[src/rtl/rx_data_sampler.sv]
// rx_data_sampler
//   Majority-vote data sampler for an oversampled UART-style receiver.
//   NUM_SAMPLES samples are taken around the middle of each bit, at
//   edge_cnt positions mid-H .. mid+H, where mid = prescale/2 - 1 and
//   H = (NUM_SAMPLES-1)/2. One clock after the last sample, the majority
//   result is registered onto sampled_bit and sample_valid pulses for
//   one cycle.
//
//   Optional feature macro: RX_SAMPLER_NOISE_DET_EN
//     defined   -> noise_flag reports a non-unanimous vote (registered)
//     undefined -> noise_flag is tied to 0 and has no register
//
// Ports
//   CLK           in   single clock, rising edge
//   RST           in   synchronous active-high reset
//   prescale      in   [PRESCALE_W] RX clocks per bit
//   RX_IN         in   serial line, already synchronous to CLK
//   data_samp_en  in   sampling enable from the RX FSM
//   edge_cnt      in   [PRESCALE_W] position within the current bit
//   sampled_bit   out  registered majority result
//   sample_valid  out  one-cycle pulse when sampled_bit is updated
//   noise_flag    out  last vote was not unanimous
//   cfg_err       out  registered, high while prescale < NUM_SAMPLES+1
//
// FSM states
//   state   | meaning
//   IDLE    | not sampling; waits for data_samp_en
//   COLLECT | capturing samples as edge_cnt crosses the window
//   VOTE    | all samples held; result is registered on the next edge

module rx_data_sampler #(
    parameter int PRESCALE_W  = 6,
    parameter int NUM_SAMPLES = 3
) (
    input  logic                  CLK,
    input  logic                  RST,
    input  logic [PRESCALE_W-1:0] prescale,
    input  logic                  RX_IN,
    input  logic                  data_samp_en,
    input  logic [PRESCALE_W-1:0] edge_cnt,
    output logic                  sampled_bit,
    output logic                  sample_valid,
    output logic                  noise_flag,
    output logic                  cfg_err
);

    localparam int HALF  = (NUM_SAMPLES - 1) / 2;
    localparam int CNT_W = $clog2(NUM_SAMPLES + 1);

    localparam logic [PRESCALE_W-1:0] MIN_PRESCALE = PRESCALE_W'(NUM_SAMPLES + 1);
    localparam logic [PRESCALE_W-1:0] HALF_P       = PRESCALE_W'(HALF);
    localparam logic [CNT_W-1:0]      HALF_C       = CNT_W'(HALF);
    localparam logic [CNT_W-1:0]      ALL_C        = CNT_W'(NUM_SAMPLES);

    generate
        if ((NUM_SAMPLES < 3) || (NUM_SAMPLES > 7) || ((NUM_SAMPLES % 2) == 0)) begin : g_bad_num_samples
            $error("rx_data_sampler: NUM_SAMPLES must be odd and in 3..7");
        end
    endgenerate

    typedef enum logic [1:0] {
        IDLE    = 2'd0,
        COLLECT = 2'd1,
        VOTE    = 2'd2
    } state_t;

    state_t                 state_q, state_d;
    logic [NUM_SAMPLES-1:0] sample_q, sample_d;
    logic [CNT_W-1:0]       ones_q, ones_d;
    logic                   sampled_bit_q, sampled_bit_d;
    logic                   sample_valid_q, sample_valid_d;
    logic                   cfg_err_q, cfg_err_d;

`ifdef RX_SAMPLER_NOISE_DET_EN
    logic                   noise_flag_q, noise_flag_d;
`endif

    logic                   cfg_bad;
    logic [PRESCALE_W-1:0]  mid;
    logic [PRESCALE_W-1:0]  win_lo;
    logic [PRESCALE_W-1:0]  win_hi;

    // Ones count is always rebuilt from the sample register, so a
    // position revisited within one bit overwrites rather than double counts.
    function automatic logic [CNT_W-1:0] count_ones(input logic [NUM_SAMPLES-1:0] s);
        logic [CNT_W-1:0] c;
        c = '0;
        for (int k = 0; k < NUM_SAMPLES; k++) begin
            c = c + CNT_W'(s[k]);
        end
        return c;
    endfunction

    // Window tracks prescale combinationally; mid may wrap for tiny
    // prescale values but every use is gated by cfg_bad.
    always_comb begin
        cfg_bad = (prescale < MIN_PRESCALE);
        mid     = (prescale >> 1) - PRESCALE_W'(1);
        win_lo  = mid - HALF_P;
        win_hi  = mid + HALF_P;
    end

    always_comb begin
        state_d        = state_q;
        sample_d       = sample_q;
        ones_d         = ones_q;
        sampled_bit_d  = sampled_bit_q;
        sample_valid_d = 1'b0;
        cfg_err_d      = cfg_bad;
`ifdef RX_SAMPLER_NOISE_DET_EN
        noise_flag_d   = noise_flag_q;
`endif

        if (!data_samp_en) begin
            // Dropping the enable abandons any partial bit, even in VOTE.
            state_d  = IDLE;
            sample_d = '0;
            ones_d   = '0;
        end else begin
            unique case (state_q)
                IDLE: begin
                    state_d  = COLLECT;
                    sample_d = '0;
                    ones_d   = '0;
                end
                COLLECT: begin
                    if (!cfg_bad) begin
                        for (int k = 0; k < NUM_SAMPLES; k++) begin
                            if (edge_cnt == (win_lo + PRESCALE_W'(k))) begin
                                sample_d[k] = RX_IN;
                            end
                        end
                        ones_d = count_ones(sample_d);
                        if (edge_cnt == win_hi) begin
                            state_d = VOTE;
                        end
                    end
                end
                VOTE: begin
                    state_d  = COLLECT;
                    sample_d = '0;
                    ones_d   = '0;
                    // A prescale that turned illegal mid-bit suppresses the result.
                    if (!cfg_bad) begin
                        sample_valid_d = 1'b1;
                        sampled_bit_d  = (ones_q > HALF_C);
`ifdef RX_SAMPLER_NOISE_DET_EN
                        noise_flag_d   = (ones_q != '0) && (ones_q != ALL_C);
`endif
                    end
                end
                default: begin
                    state_d  = IDLE;
                    sample_d = '0;
                    ones_d   = '0;
                end
            endcase
        end
    end

    always_ff @(posedge CLK) begin
        if (RST) begin
            state_q        <= IDLE;
            sample_q       <= '0;
            ones_q         <= '0;
            sampled_bit_q  <= 1'b0;
            sample_valid_q <= 1'b0;
            cfg_err_q      <= 1'b0;
        end else begin
            state_q        <= state_d;
            sample_q       <= sample_d;
            ones_q         <= ones_d;
            sampled_bit_q  <= sampled_bit_d;
            sample_valid_q <= sample_valid_d;
            cfg_err_q      <= cfg_err_d;
        end
    end

`ifdef RX_SAMPLER_NOISE_DET_EN
    always_ff @(posedge CLK) begin
        if (RST) begin
            noise_flag_q <= 1'b0;
        end else begin
            noise_flag_q <= noise_flag_d;
        end
    end

    assign noise_flag = noise_flag_q;
`else
    assign noise_flag = 1'b0;
`endif

    assign sampled_bit  = sampled_bit_q;
    assign sample_valid = sample_valid_q;
    assign cfg_err      = cfg_err_q;

endmodule

[config.mk]
export PLATFORM = ihp-sg13g2
export DESIGN_NAME = rx_data_sampler
export DESIGN_NICKNAME = d
export VERILOG_FILES = /design/src/rtl/rx_data_sampler.sv
export SDC_FILE = /design/constraint.sdc
export NUM_CORES = 1
export LEC_CHECK = 0
export ABC_CLOCK_PERIOD_IN_PS = 1450
export CAP_MARGIN = 20
export CORE_AREA = 24 24 87 90
export CTS_CLUSTER_SIZE = 6
export DETAILED_ROUTE_END_ITERATION = 8
export DIE_AREA = 0 0 111 114
export DONT_BUFFER_PORTS = 1
export PLACE_DENSITY = 0.5
export SYNTH_ARGS = -nofsm -noshare
export SYNTH_HDL_FRONTEND = slang
export SYNTH_SLANG_ARGS = --single-unit
[constraint.sdc]
create_clock -name CLK -period 1.45 [get_ports CLK]
set_clock_uncertainty 0.2 [all_clocks]
set_input_delay 0.2175 -clock CLK [delete_from_list [all_inputs] [get_ports CLK]]
set_output_delay 0.2175 -clock CLK [all_outputs]
set_load 0.01 [all_outputs]
==> summary.md, run 1 <==
| Metric | Value |
|---|---|
| Top-count cell post-synth | `dfrbpq_1` |
| Status | `complete, no violations` |
| Setup TNS Final | `0 ns` |
| Synth Instances | `slightly below 90` |
| Clk root buf | `buf_2` |
| FF-to-FF setup slack | `0.28 ns` |
| Remaining DRCs | `0` |
| Routed Antenna Nets | `0` |
| Crit path top cell by count | `buf_1` |
| Worst-skew pair later-pin latency | `0.16 ns` |
| Sequential element share of the synthesized area | `0.364` |
| Via count | `~600` |
| CP bufs+invs | `3` |
| RSZ-0062 raised after global routing | `false` |
| NumNets Final | `roughly 120` |
| CP Class | `primary input to flip-flop` |
| CP Cell Sequence | `or4_1, buf_1, buf_1, nand4_1, nor2_1, dlygate4sd3_1` |
| Metal3 Wirelength | `roughly 1.1 mm` |
| Area grow syn2layout | `13.2%` |
| Post CTS Setup Buffer Count | `0` |
| Placed cell area | `between 1000 and 1500 um^2` |
| Top cells by count, synth | `dfrbpq_1, nand2b_1, nor2_1, nor3_1` |
| DRT Pass-1 Iters | `4` |
| Cts repair resizes | `0` |
| Initial antenna violation count | `0` |
| Post-synth top area cell | `dfrbpq_1` |
| Post-Syn Area | `1210 um^2` |
| Detailed placement HPWL | `1.91 mm` |
| Crit-path slowest cell | `dlygate4sd3_1` |
| N_diodes | `0` |
| Port Buffers | `0` |
| WP data required | `around 1.3 ns` |
| Metal2 WL | `roughly 1.2 mm` |
| CTS tree | `done` |
| GP Congestion | `about 0.48` |
| Max Fclk | `roughly 740 MHz` |
| Min Tclk post-route | `between 1 and 1.5 ns` |
| Number of synthesized register bits | `9` |
| Die Wd | `~110 um` |
| Clk pin slew, worst setup/hold paths | `around 0.06 ns` |
| Leakage power | `approximately 150 nW` |
| CP top delay family | `buffers and inverters` |
| Vert. Die Dim | `~110 um` |
| Slew Viols, Final | `0` |
| CTS Buf Count | `3` |
| H-tree depth | `1` |
| IO Count | `20` |
| Final Hold Fails | `0` |
| PwrDens | `roughly 360 nW/um^2` |
| Share of cells above drive strength 1 | `0.0374` |
| Final Setup Violations | `0` |
| Max-fanout violation count | `0` |
| Syn avg cell area | `around 14 um^2` |
| DR WL Metal4 | `about 8 um` |
| Design Area, Final | `approximately 1400 um^2` |
| Drt initial violations | `35` |
| Top FF cell, synth | `dfrbpq_1` |
| Worst EP arrival | `1.19 ns` |
| Final WL | `around 2.3 mm` |
| Clock buffer depth | `2` |
| Row count | `16` |
| Filler cells | `257` |
| Hold Path Class | `primary input to flip-flop` |
| Tightest Pin Transition | `about 0.15 ns` |
| Vias in the first global route | `approximately 630` |
| Vias per cell | `~5.5` |
| Critical-path maximum fanout | `8` |
| Global-route usage over all layers | `0.0283` |
| Final Cycle Share | `0.930` |
| Synth top area share | `0.364` |
| Largest net degree at the start of global routing | `11` |
| Synth warn | `1` |
| First-pass GRT wire length | `3.89 mm` |
| Die area | `12,700 um^2` |
| CTS sink count | `9` |
| Relative slew slack | `0.939` |
| Maximum vdd ir drop | `~1.1 mV` |
| # Taps | `0` |
| MaxCap Viol Count | `0` |
| Aggregate global routing overflow | `0` |
| Critical Path Start Type | `primary input` |
| Drt wl/cell | `~21 um` |
| Core ar. | `about 3800 um^2` |
| CP max stage delay | `0.38 ns` |
| Synth cell types | `26` |
| Initial Util | `0.319` |
| Endpoint type of the worst setup path | `flip-flop` |
| Hold_buf cts | `3` |
| Ranking of synthesized cells by area | `dfrbpq_1, mux2_1, nand2b_1, nor3_1, nor2_1` |
## routing by layer
layer   track usage  part of all wire  vias to the layer above
Metal1            -                 -                      332
Metal3       0.0463              0.46                        4
Metal5            0                 0                        -
Metal2       0.0702              0.53                      257
Metal4            0            0.0035                        0
## power breakdown
part / switching (mW) / internal, mW
Clock: 0.0571 / 0.0433
Sequential: 0.000770 / 0.336
Combinational: 0.0309 / 0.0294
## per-stage QoR
stage          hold slack (ns)  power, mW  utilization  cells  setup WS, ns
4_1_cts                 0.0434      0.505        0.361    107         0.103
6_report                0.0552      0.497        0.361    107         0.102
3_5_place_dp            0.0647      0.398        0.339    100       -0.0693
5_1_grt                 0.0579      0.522        0.361    107      0.000893
3_3_place_gp            0.0575      0.397        0.339    100       -0.0619
2_1_floorplan           0.0466      0.391            -     95       0.00159
## kinds of logic after synthesis
kind of cell,count (synthesis),share of synthesized area
AOI/OAI and AO/OA,15,0.118
xor gates and xnor gates,5,0.0599
buffers and inverters,7,0.0494
DFF,9,0.364
muxes,4,0.0599
other,2,0.0120
and+or+nand+nor,45,0.337
## tightest hold or removal path, delay by kind of cell
| family | cells | cell delay, ns |
|---|---|---|
| AO/OA/AOI/OAI | 1 | 0.05 |
| AND/OR/NAND/NOR | 1 | 0.08 |
| buffers and inverters | 1 | 0.04 |
## registers in the layout, summed over array words and instances, names as in the netlist
signal / count
cfg_err: 1
sample_valid: 1
ones_q: 1
sample_q: 3
sampled_bit: 1
state_q: 2
## path summary, 6_finish.rpt
check	from	to	depth (start not counted)
max	prescale[4]	sample_valid$_SDFF_PP0_	6
min	RX_IN	sample_q[2]$_SDFFE_PP0P_	3
max reg2reg	state_q[0]$_SDFFE_PP0P_	sample_valid$_SDFF_PP0_	4
min reg2reg	state_q[0]$_SDFFE_PP0P_	state_q[0]$_SDFFE_PP0P_	1
## placed cells by master (no fill, tap or decap)
master and n:
nand2_1 6, nand2b_1 8, nor3_2 1, tielo 1, tiehi 9, nand4_1 2, or4_1 1, xnor2_1 1
nor2b_1 3, a21o_1 1, or3_1 1, inv_1 5, a21oi_1 6, nand3b_1 1, buf_2 3, xor2_1 4
a22oi_1 2, mux2_1 4, or2_1 4, dlygate4sd3_1 3, nor3_1 8, buf_1 8, nor4_1 1, and2_1 1
dfrbpq_1 9, o21ai_1 6, nor2_1 8
## layout make-up
type | count | area (um^2) | area share
clock buffer | 3 | 27.2 | 0.0198
inverter | 4 | 21.8 | 0.0159
clock inverter | 1 | 5.44 | 0.00397
multi-input combinational | 69 | 697 | 0.508
timing repair buffer | 11 | 107 | 0.0780
tie | 10 | 72.6 | 0.0529
sequential | 9 | 441 | 0.321
No activity file was read; power rests on OpenSTA's default activity.
==> inputs of run 2 (changes only) <==
--- a/config.mk
+++ b/config.mk
@@ -5,14 +5,14 @@
 export SDC_FILE = /design/constraint.sdc
 export NUM_CORES = 1
 export LEC_CHECK = 0
-export ABC_CLOCK_PERIOD_IN_PS = 1450
+export ABC_CLOCK_PERIOD_IN_PS = 1700
 export CAP_MARGIN = 20
 export CORE_AREA = 24 24 87 90
 export CTS_CLUSTER_SIZE = 6
 export DETAILED_ROUTE_END_ITERATION = 8
 export DIE_AREA = 0 0 111 114
 export DONT_BUFFER_PORTS = 1
-export PLACE_DENSITY = 0.5
+export PLACE_DENSITY = 0.48
 export SYNTH_ARGS = -nofsm -noshare
 export SYNTH_HDL_FRONTEND = slang
 export SYNTH_SLANG_ARGS = --single-unit
==> constraint.sdc (replaced) <==
create_clock -name CLK -period 1.7 [get_ports CLK]
set_clock_uncertainty 0.2 [all_clocks]
set_input_delay 0.255 -clock CLK [delete_from_list [all_inputs] [get_ports CLK]]
set_output_delay 0.255 -clock CLK [all_outputs]
set_load 0.01 [all_outputs]
==> summary.md, run 2 (synthesis gave the netlist of run 1 again) <==
| Metric | Value |
|---|---|
| Total power | `between 0.4 and 0.5 mW` |
| CTS tree | `done` |
| Vias per cell | `between 5 and 6` |
| Remaining DRCs | `0` |
| Share of cells above drive strength 1 | `0.0396` |
| Die area | `between 10,000 and 15,000 um^2` |
| NumNets Final | `around 120` |
| Leakage power | `157 nW` |
| N_diodes | `0` |
| Worst EP arrival | `roughly 1.3 ns` |
| IO Count | `20` |
| Final cell count without fillers | `101` |
| Tightest Pin Transition | `0.184 ns` |
| Core ar. | `approximately 3800 um^2` |
| Vert. Die Dim | `approximately 110 um` |
| Final Cycle Share | `0.833` |
| Aggregate global routing overflow | `0` |
| RSZ-0062 raised after global routing | `false` |
| Final Setup Violations | `0` |
| Cts repair resizes | `0` |
| R2R Path End | `sample_valid$_SDFF_PP0_` |
| CTS sink count | `9` |
| Routed Antenna Nets | `0` |
| Max reg flops | `3` |
| First-pass GRT wire length | `~3.5 mm` |
| Min Tclk post-route | `~1.4 ns` |
| Biggest regs | `sample_q: 3 flops, state_q: 2 flops` |
| Maximum vdd ir drop | `~1.5 mV` |
| Die Wd | `about 110 um` |
| Post CTS Setup Buffer Count | `0` |
| CP Class | `primary input to flip-flop` |
| HP Start | `state_q[0]$_SDFFE_PP0P_` |
| Worst r2r path cells | `4` |
| Largest Register | `sample_q` |
| Relative slew slack | `0.927` |
| FF-to-FF setup slack | `between 0.5 and 0.6 ns` |
| Area grow syn2layout | `10.3%` |
| Largest net degree at the start of global routing | `11` |
| Clk pin slew, worst setup/hold paths | `0.06 ns` |
| Max Fclk | `roughly 710 MHz` |
| Drt wl/cell | `22.3 um` |
| Hold Path Class | `flip-flop to flip-flop` |
| Initial antenna violation count | `0` |
| Crit path from | `prescale[4]` |
| Worst-skew pair later-pin latency | `0.17 ns` |
| MaxCap Viol Count | `0` |
| Dpl cells | `93` |
| Global-route usage over all layers | `0.0267` |
| Max-fanout violation count | `0` |
| Setup TNS Final | `0 ns` |
| Drt initial violations | `64` |
| Design Area, Final | `1340 um^2` |
| Most frequent cells in the layout | `dfrbpq_1, tiehi, nand2b_1, nor2_1, nor3_1` |
| GP Congestion | `0.486` |
| Clk root buf | `buf_2` |
| Initial Util | `0.319` |
| DRT Pass-1 Iters | `4` |
| Clock buffer depth | `2` |
| Filler cells | `264` |
| Critical-path maximum fanout | `6` |
| Register Area | `441 um^2` |
| CP endpoint | `ones_q[1]$_SDFFE_PP0P_` |
| Row count | `16` |
| Placed cell area | `between 1000 and 1500 um^2` |
| Area of the multi-input gates | `697 um^2` |
| PwrDens | `314 nW/um^2` |
| Worst r2r src | `state_q[0]$_SDFFE_PP0P_` |
| Endpoint type of the worst setup path | `flip-flop` |
| Via count | `576` |
| Final WL | `around 2.3 mm` |
| Detailed placement HPWL | `about 1.9 mm` |
| Status | `complete, no violations` |
| # Taps | `0` |
| CTS Buf Count | `3` |
| Post-layout util | `0.352` |
| H-tree depth | `1` |
| Slew Viols, Final | `0` |
| Final Hold Fails | `0` |
| Critical Path Start Type | `primary input` |
| Vias in the first global route | `544` |
| Port Buffers | `0` |
| WP data required | `approximately 1.5 ns` |
==> run 2: cell types whose count changed in the layout (fill, tap and decap cells not counted) <==
cell	before	now
buf_1	8	1
dlygate4sd3_1	3	4
==> run 2: repair_timing <==
action,in CTS,in global routing
setup endpoints to repair,0,0
endpoints found under the hold margin,4,1
hold buffers,3,1
==> run 2: layout make-up <==
cell class	count	area share
multi-input combinational	69	0.521
clock inverter	1	0.00407
tie	10	0.0543
sequential	9	0.330
clock buffer	3	0.0204
inverter	4	0.0163
timing repair buffer	5	0.0543
==> run 2: stage by stage <==
stage	setup WS (ns)	hold WS [ns]
final	0.284	0.0805
after detailed placement	0.115	0.0651
after floorplan	0.166	0.0466
after global routing	0.195	0.0775
after CTS	0.281	0.000750
after global placement	0.119	0.0601
==> run 2: worst min path at each step <==
stage / end / slack [ns] / depth (start not counted)
global route: sample_q[2]$_SDFFE_PP0P_ / 0.08 / 3
CTS: state_q[0]$_SDFFE_PP0P_ / 0.0007 / 2
global placement: state_q[0]$_SDFFE_PP0P_ / 0.06 / 1
finish: state_q[0]$_SDFFE_PP0P_ / 0.08 / 1
floorplan: state_q[0]$_SDFFE_PP0P_ / 0.05 / 1
detailed placement: state_q[0]$_SDFFE_PP0P_ / 0.07 / 1
==> run 2: layer usage <==
metal	GRT usage	wire length, um	vias to the layer above
Metal1	-	-	318
Metal2	0.0752	1220	245
Metal3	0.0369	968	13
Metal4	0	61	0
Metal5	0	0	-
==> run 2: critical path: stages <==
cell and delay [ns]:
or4_1 0.24, and2_1 0.10, a22oi_1 0.09, nand4_1 0.15, mux2_1 0.18, o21ai_1 0.10, a21oi_1 0.06, nor3_2 0.09
==> run 2: report_power, final <==
part           switching, mW  internal, mW
combinational         0.0246        0.0229
clock                 0.0487        0.0369
sequential          0.000678         0.286
total                 0.0740         0.346
==> inputs of run 3 (changes only) <==
--- a/config.mk
+++ b/config.mk
@@ -5,7 +5,7 @@
 export SDC_FILE = /design/constraint.sdc
 export NUM_CORES = 1
 export LEC_CHECK = 0
-export ABC_CLOCK_PERIOD_IN_PS = 1700
+export ABC_CLOCK_PERIOD_IN_PS = 1400
 export CAP_MARGIN = 20
 export CORE_AREA = 24 24 87 90
 export CTS_CLUSTER_SIZE = 6
==> constraint.sdc (replaced) <==
create_clock -name CLK -period 1.4 [get_ports CLK]
set_clock_uncertainty 0.2 [all_clocks]
set_input_delay 0.21 -clock CLK [delete_from_list [all_inputs] [get_ports CLK]]
set_output_delay 0.21 -clock CLK [all_outputs]
set_load 0.01 [all_outputs]
==> summary.md, run 3 (synthesis gave the netlist of run 1 again) <==
| Metric | Value |
|---|---|
| Status | `complete, no violations` |
| Hold Path Class | `primary input to flip-flop` |
| Final WL | `approximately 2.2 mm` |
| CP Cell Sequence | `xor2_1, nand3b_1, o21ai_1, nand4_1, mux2_1, o21ai_1, a21oi_1, nor3_2` |
| Detailed placement HPWL | `around 1.9 mm` |
| Final Hold Fails | `0` |
| Largest net degree at the start of global routing | `11` |
| Via count | `around 580` |
| Clock buffer depth | `2` |
| Crit-path slowest cell | `mux2_1` |
| Worst r2r src | `state_q[0]$_SDFFE_PP0P_` |
| Final Cycle Share | `0.933` |
| Die area | `12,700 um^2` |
| Vert. Die Dim | `114 um` |
| Remaining DRCs | `0` |
| Max-fanout violation count | `0` |
| Share of cells above drive strength 1 | `0.0571` |
| DRT Pass-1 Iters | `4` |
| Setup TNS Final | `0 ns` |
| Worst-skew pair later-pin latency | `between 0.15 and 0.2 ns` |
| FF-to-FF setup slack | `0.44 ns` |
| Min Tclk post-route | `roughly 1.3 ns` |
| Max reg flops | `3` |
| Critical-path maximum fanout | `3` |
| Max Fclk | `~770 MHz` |
| Port Buffers | `0` |
| Biggest regs | `sample_q: 3 flops, state_q: 2 flops` |
| N_diodes | `0` |
| Aggregate global routing overflow | `0` |
| Slew Viols, Final | `0` |
| Tightest Pin Transition | `0.146 ns` |
| Worst EP arrival | `around 1.1 ns` |
| Area grow syn2layout | `12.0%` |
| Leakage power | `between 150 and 200 nW` |
| Global-route usage over all layers | `0.0260` |
| IO Count | `20` |
| Row count | `16` |
| Initial Util | `0.319` |
| Core ar. | `3800 um^2` |
| Final Setup Violations | `0` |
| H-tree depth | `1` |
| Clk pin slew, worst setup/hold paths | `~0.060 ns` |
| R2R Path End | `sampled_bit$_SDFFE_PP0P_` |
| GP Congestion | `0.477` |
| Crit path top cell by count | `o21ai_1` |
| # Taps | `0` |
| NumNets Final | `roughly 120` |
| CP Class | `primary input to flip-flop` |
| Worst r2r path cells | `4` |
| DP Worst Slack | `-0.0761 ns` |
| CTS Buf Count | `3` |
| HP Start | `RX_IN` |
| Post CTS Setup Buffer Count | `0` |
| Cts repair resizes | `0` |
| Relative slew slack | `0.942` |
| WP data required | `~1.2 ns` |
| CP max stage delay | `0.18 ns` |
| Hold endpoint | `sample_q[2]$_SDFFE_PP0P_` |
| Die Wd | `roughly 110 um` |
| Vias per cell | `5.49` |
| First-pass GRT wire length | `about 3.6 mm` |
| Hold path cells | `3` |
| Clk root buf | `buf_2` |
| CTS sink count | `9` |
| Routed Antenna Nets | `0` |
| Drt initial violations | `34` |
| Drt wl/cell | `21.1 um` |
| Endpoint type of the worst setup path | `flip-flop` |
| Maximum vdd ir drop | `between 1 and 1.5 mV` |
| CTS tree | `done` |
| RSZ-0062 raised after global routing | `true` |
| Vias in the first global route | `slightly above 600` |
| MaxCap Viol Count | `0` |
| Most frequent cells in the layout | `dfrbpq_1, tiehi, nand2b_1, nor2_1, nor3_1` |
| Critical Path Start Type | `primary input` |
| PwrDens | `377 nW/um^2` |
| Post-layout util | `0.357` |
| Largest Register | `sample_q` |
| Final WS setup | `slightly above 0.09 ns` |
| Initial antenna violation count | `0` |
==> run 3: final cells by class <==
class,count,area [um^2]
clock inverters,1,5.44
multi-input cells,69,704
fillers,264,2450
inverters,4,21.8
clock buffers,3,27.2
repair buffers,9,85.3
tie cells,10,72.6
flip-flops and latches,9,441
==> run 3: repair_timing <==
item	CTS	global route
hold buffers	2	0
setup endpoints to repair	0	1
endpoints found under the hold margin	4	0
==> run 3: routing by layer <==
layer	global-route usage	routed length, um	vias to the layer above	share of wire
Metal1	-	-	327	-
Metal5	0	0	-	0
Metal3	0.0458	1050	6	0.48
Metal4	0	25	0	0.011
Metal2	0.0598	1140	243	0.51
==> run 3: critical path: cells and delay by family <==
| family | cells | cell delay [ns] |
|---|---|---|
| xor gates and xnor gates | 1 | 0.13 |
| AOI/OAI and AO/OA | 3 | 0.30 |
| muxes | 1 | 0.18 |
| and+or+nand+nor | 3 | 0.33 |
==> run 3: through the flow <==
step                      cell area, um^2  hold WS (ns)  std cells  total power [mW]
after floorplan                      1320        0.0466         95             0.408
after global placement               1290        0.0617         99             0.412
after detailed placement             1290        0.0626         99             0.413
after CTS                            1360        0.0562        105             0.514
after global routing                 1360        0.0585        105             0.534
final                                1360        0.0510        105             0.512
==> run 3: worst max-delay path by stage <==
stage	from	end	slack (ns)	cells after the start
after detailed placement	prescale[3]	ones_q[1]$_SDFFE_PP0P_	-0.08	8
after global placement	edge_cnt[2]	ones_q[1]$_SDFFE_PP0P_	-0.06	8
after global routing	prescale[4]	ones_q[1]$_SDFFE_PP0P_	-0.02	8
final	edge_cnt[2]	ones_q[1]$_SDFFE_PP0P_	0.09	8
after floorplan	prescale[2]	ones_q[1]$_SDFFE_PP0P_	-0.005	9
after CTS	prescale[3]	ones_q[1]$_SDFFE_PP0P_	0.08	8
==> run 3: power breakdown <==
part	total [mW]	internal, mW	switching (mW)
Sequential	0.349	0.348	0.000741
Combinational	0.0639	0.0303	0.0336
Clock	0.0996	0.0447	0.0548
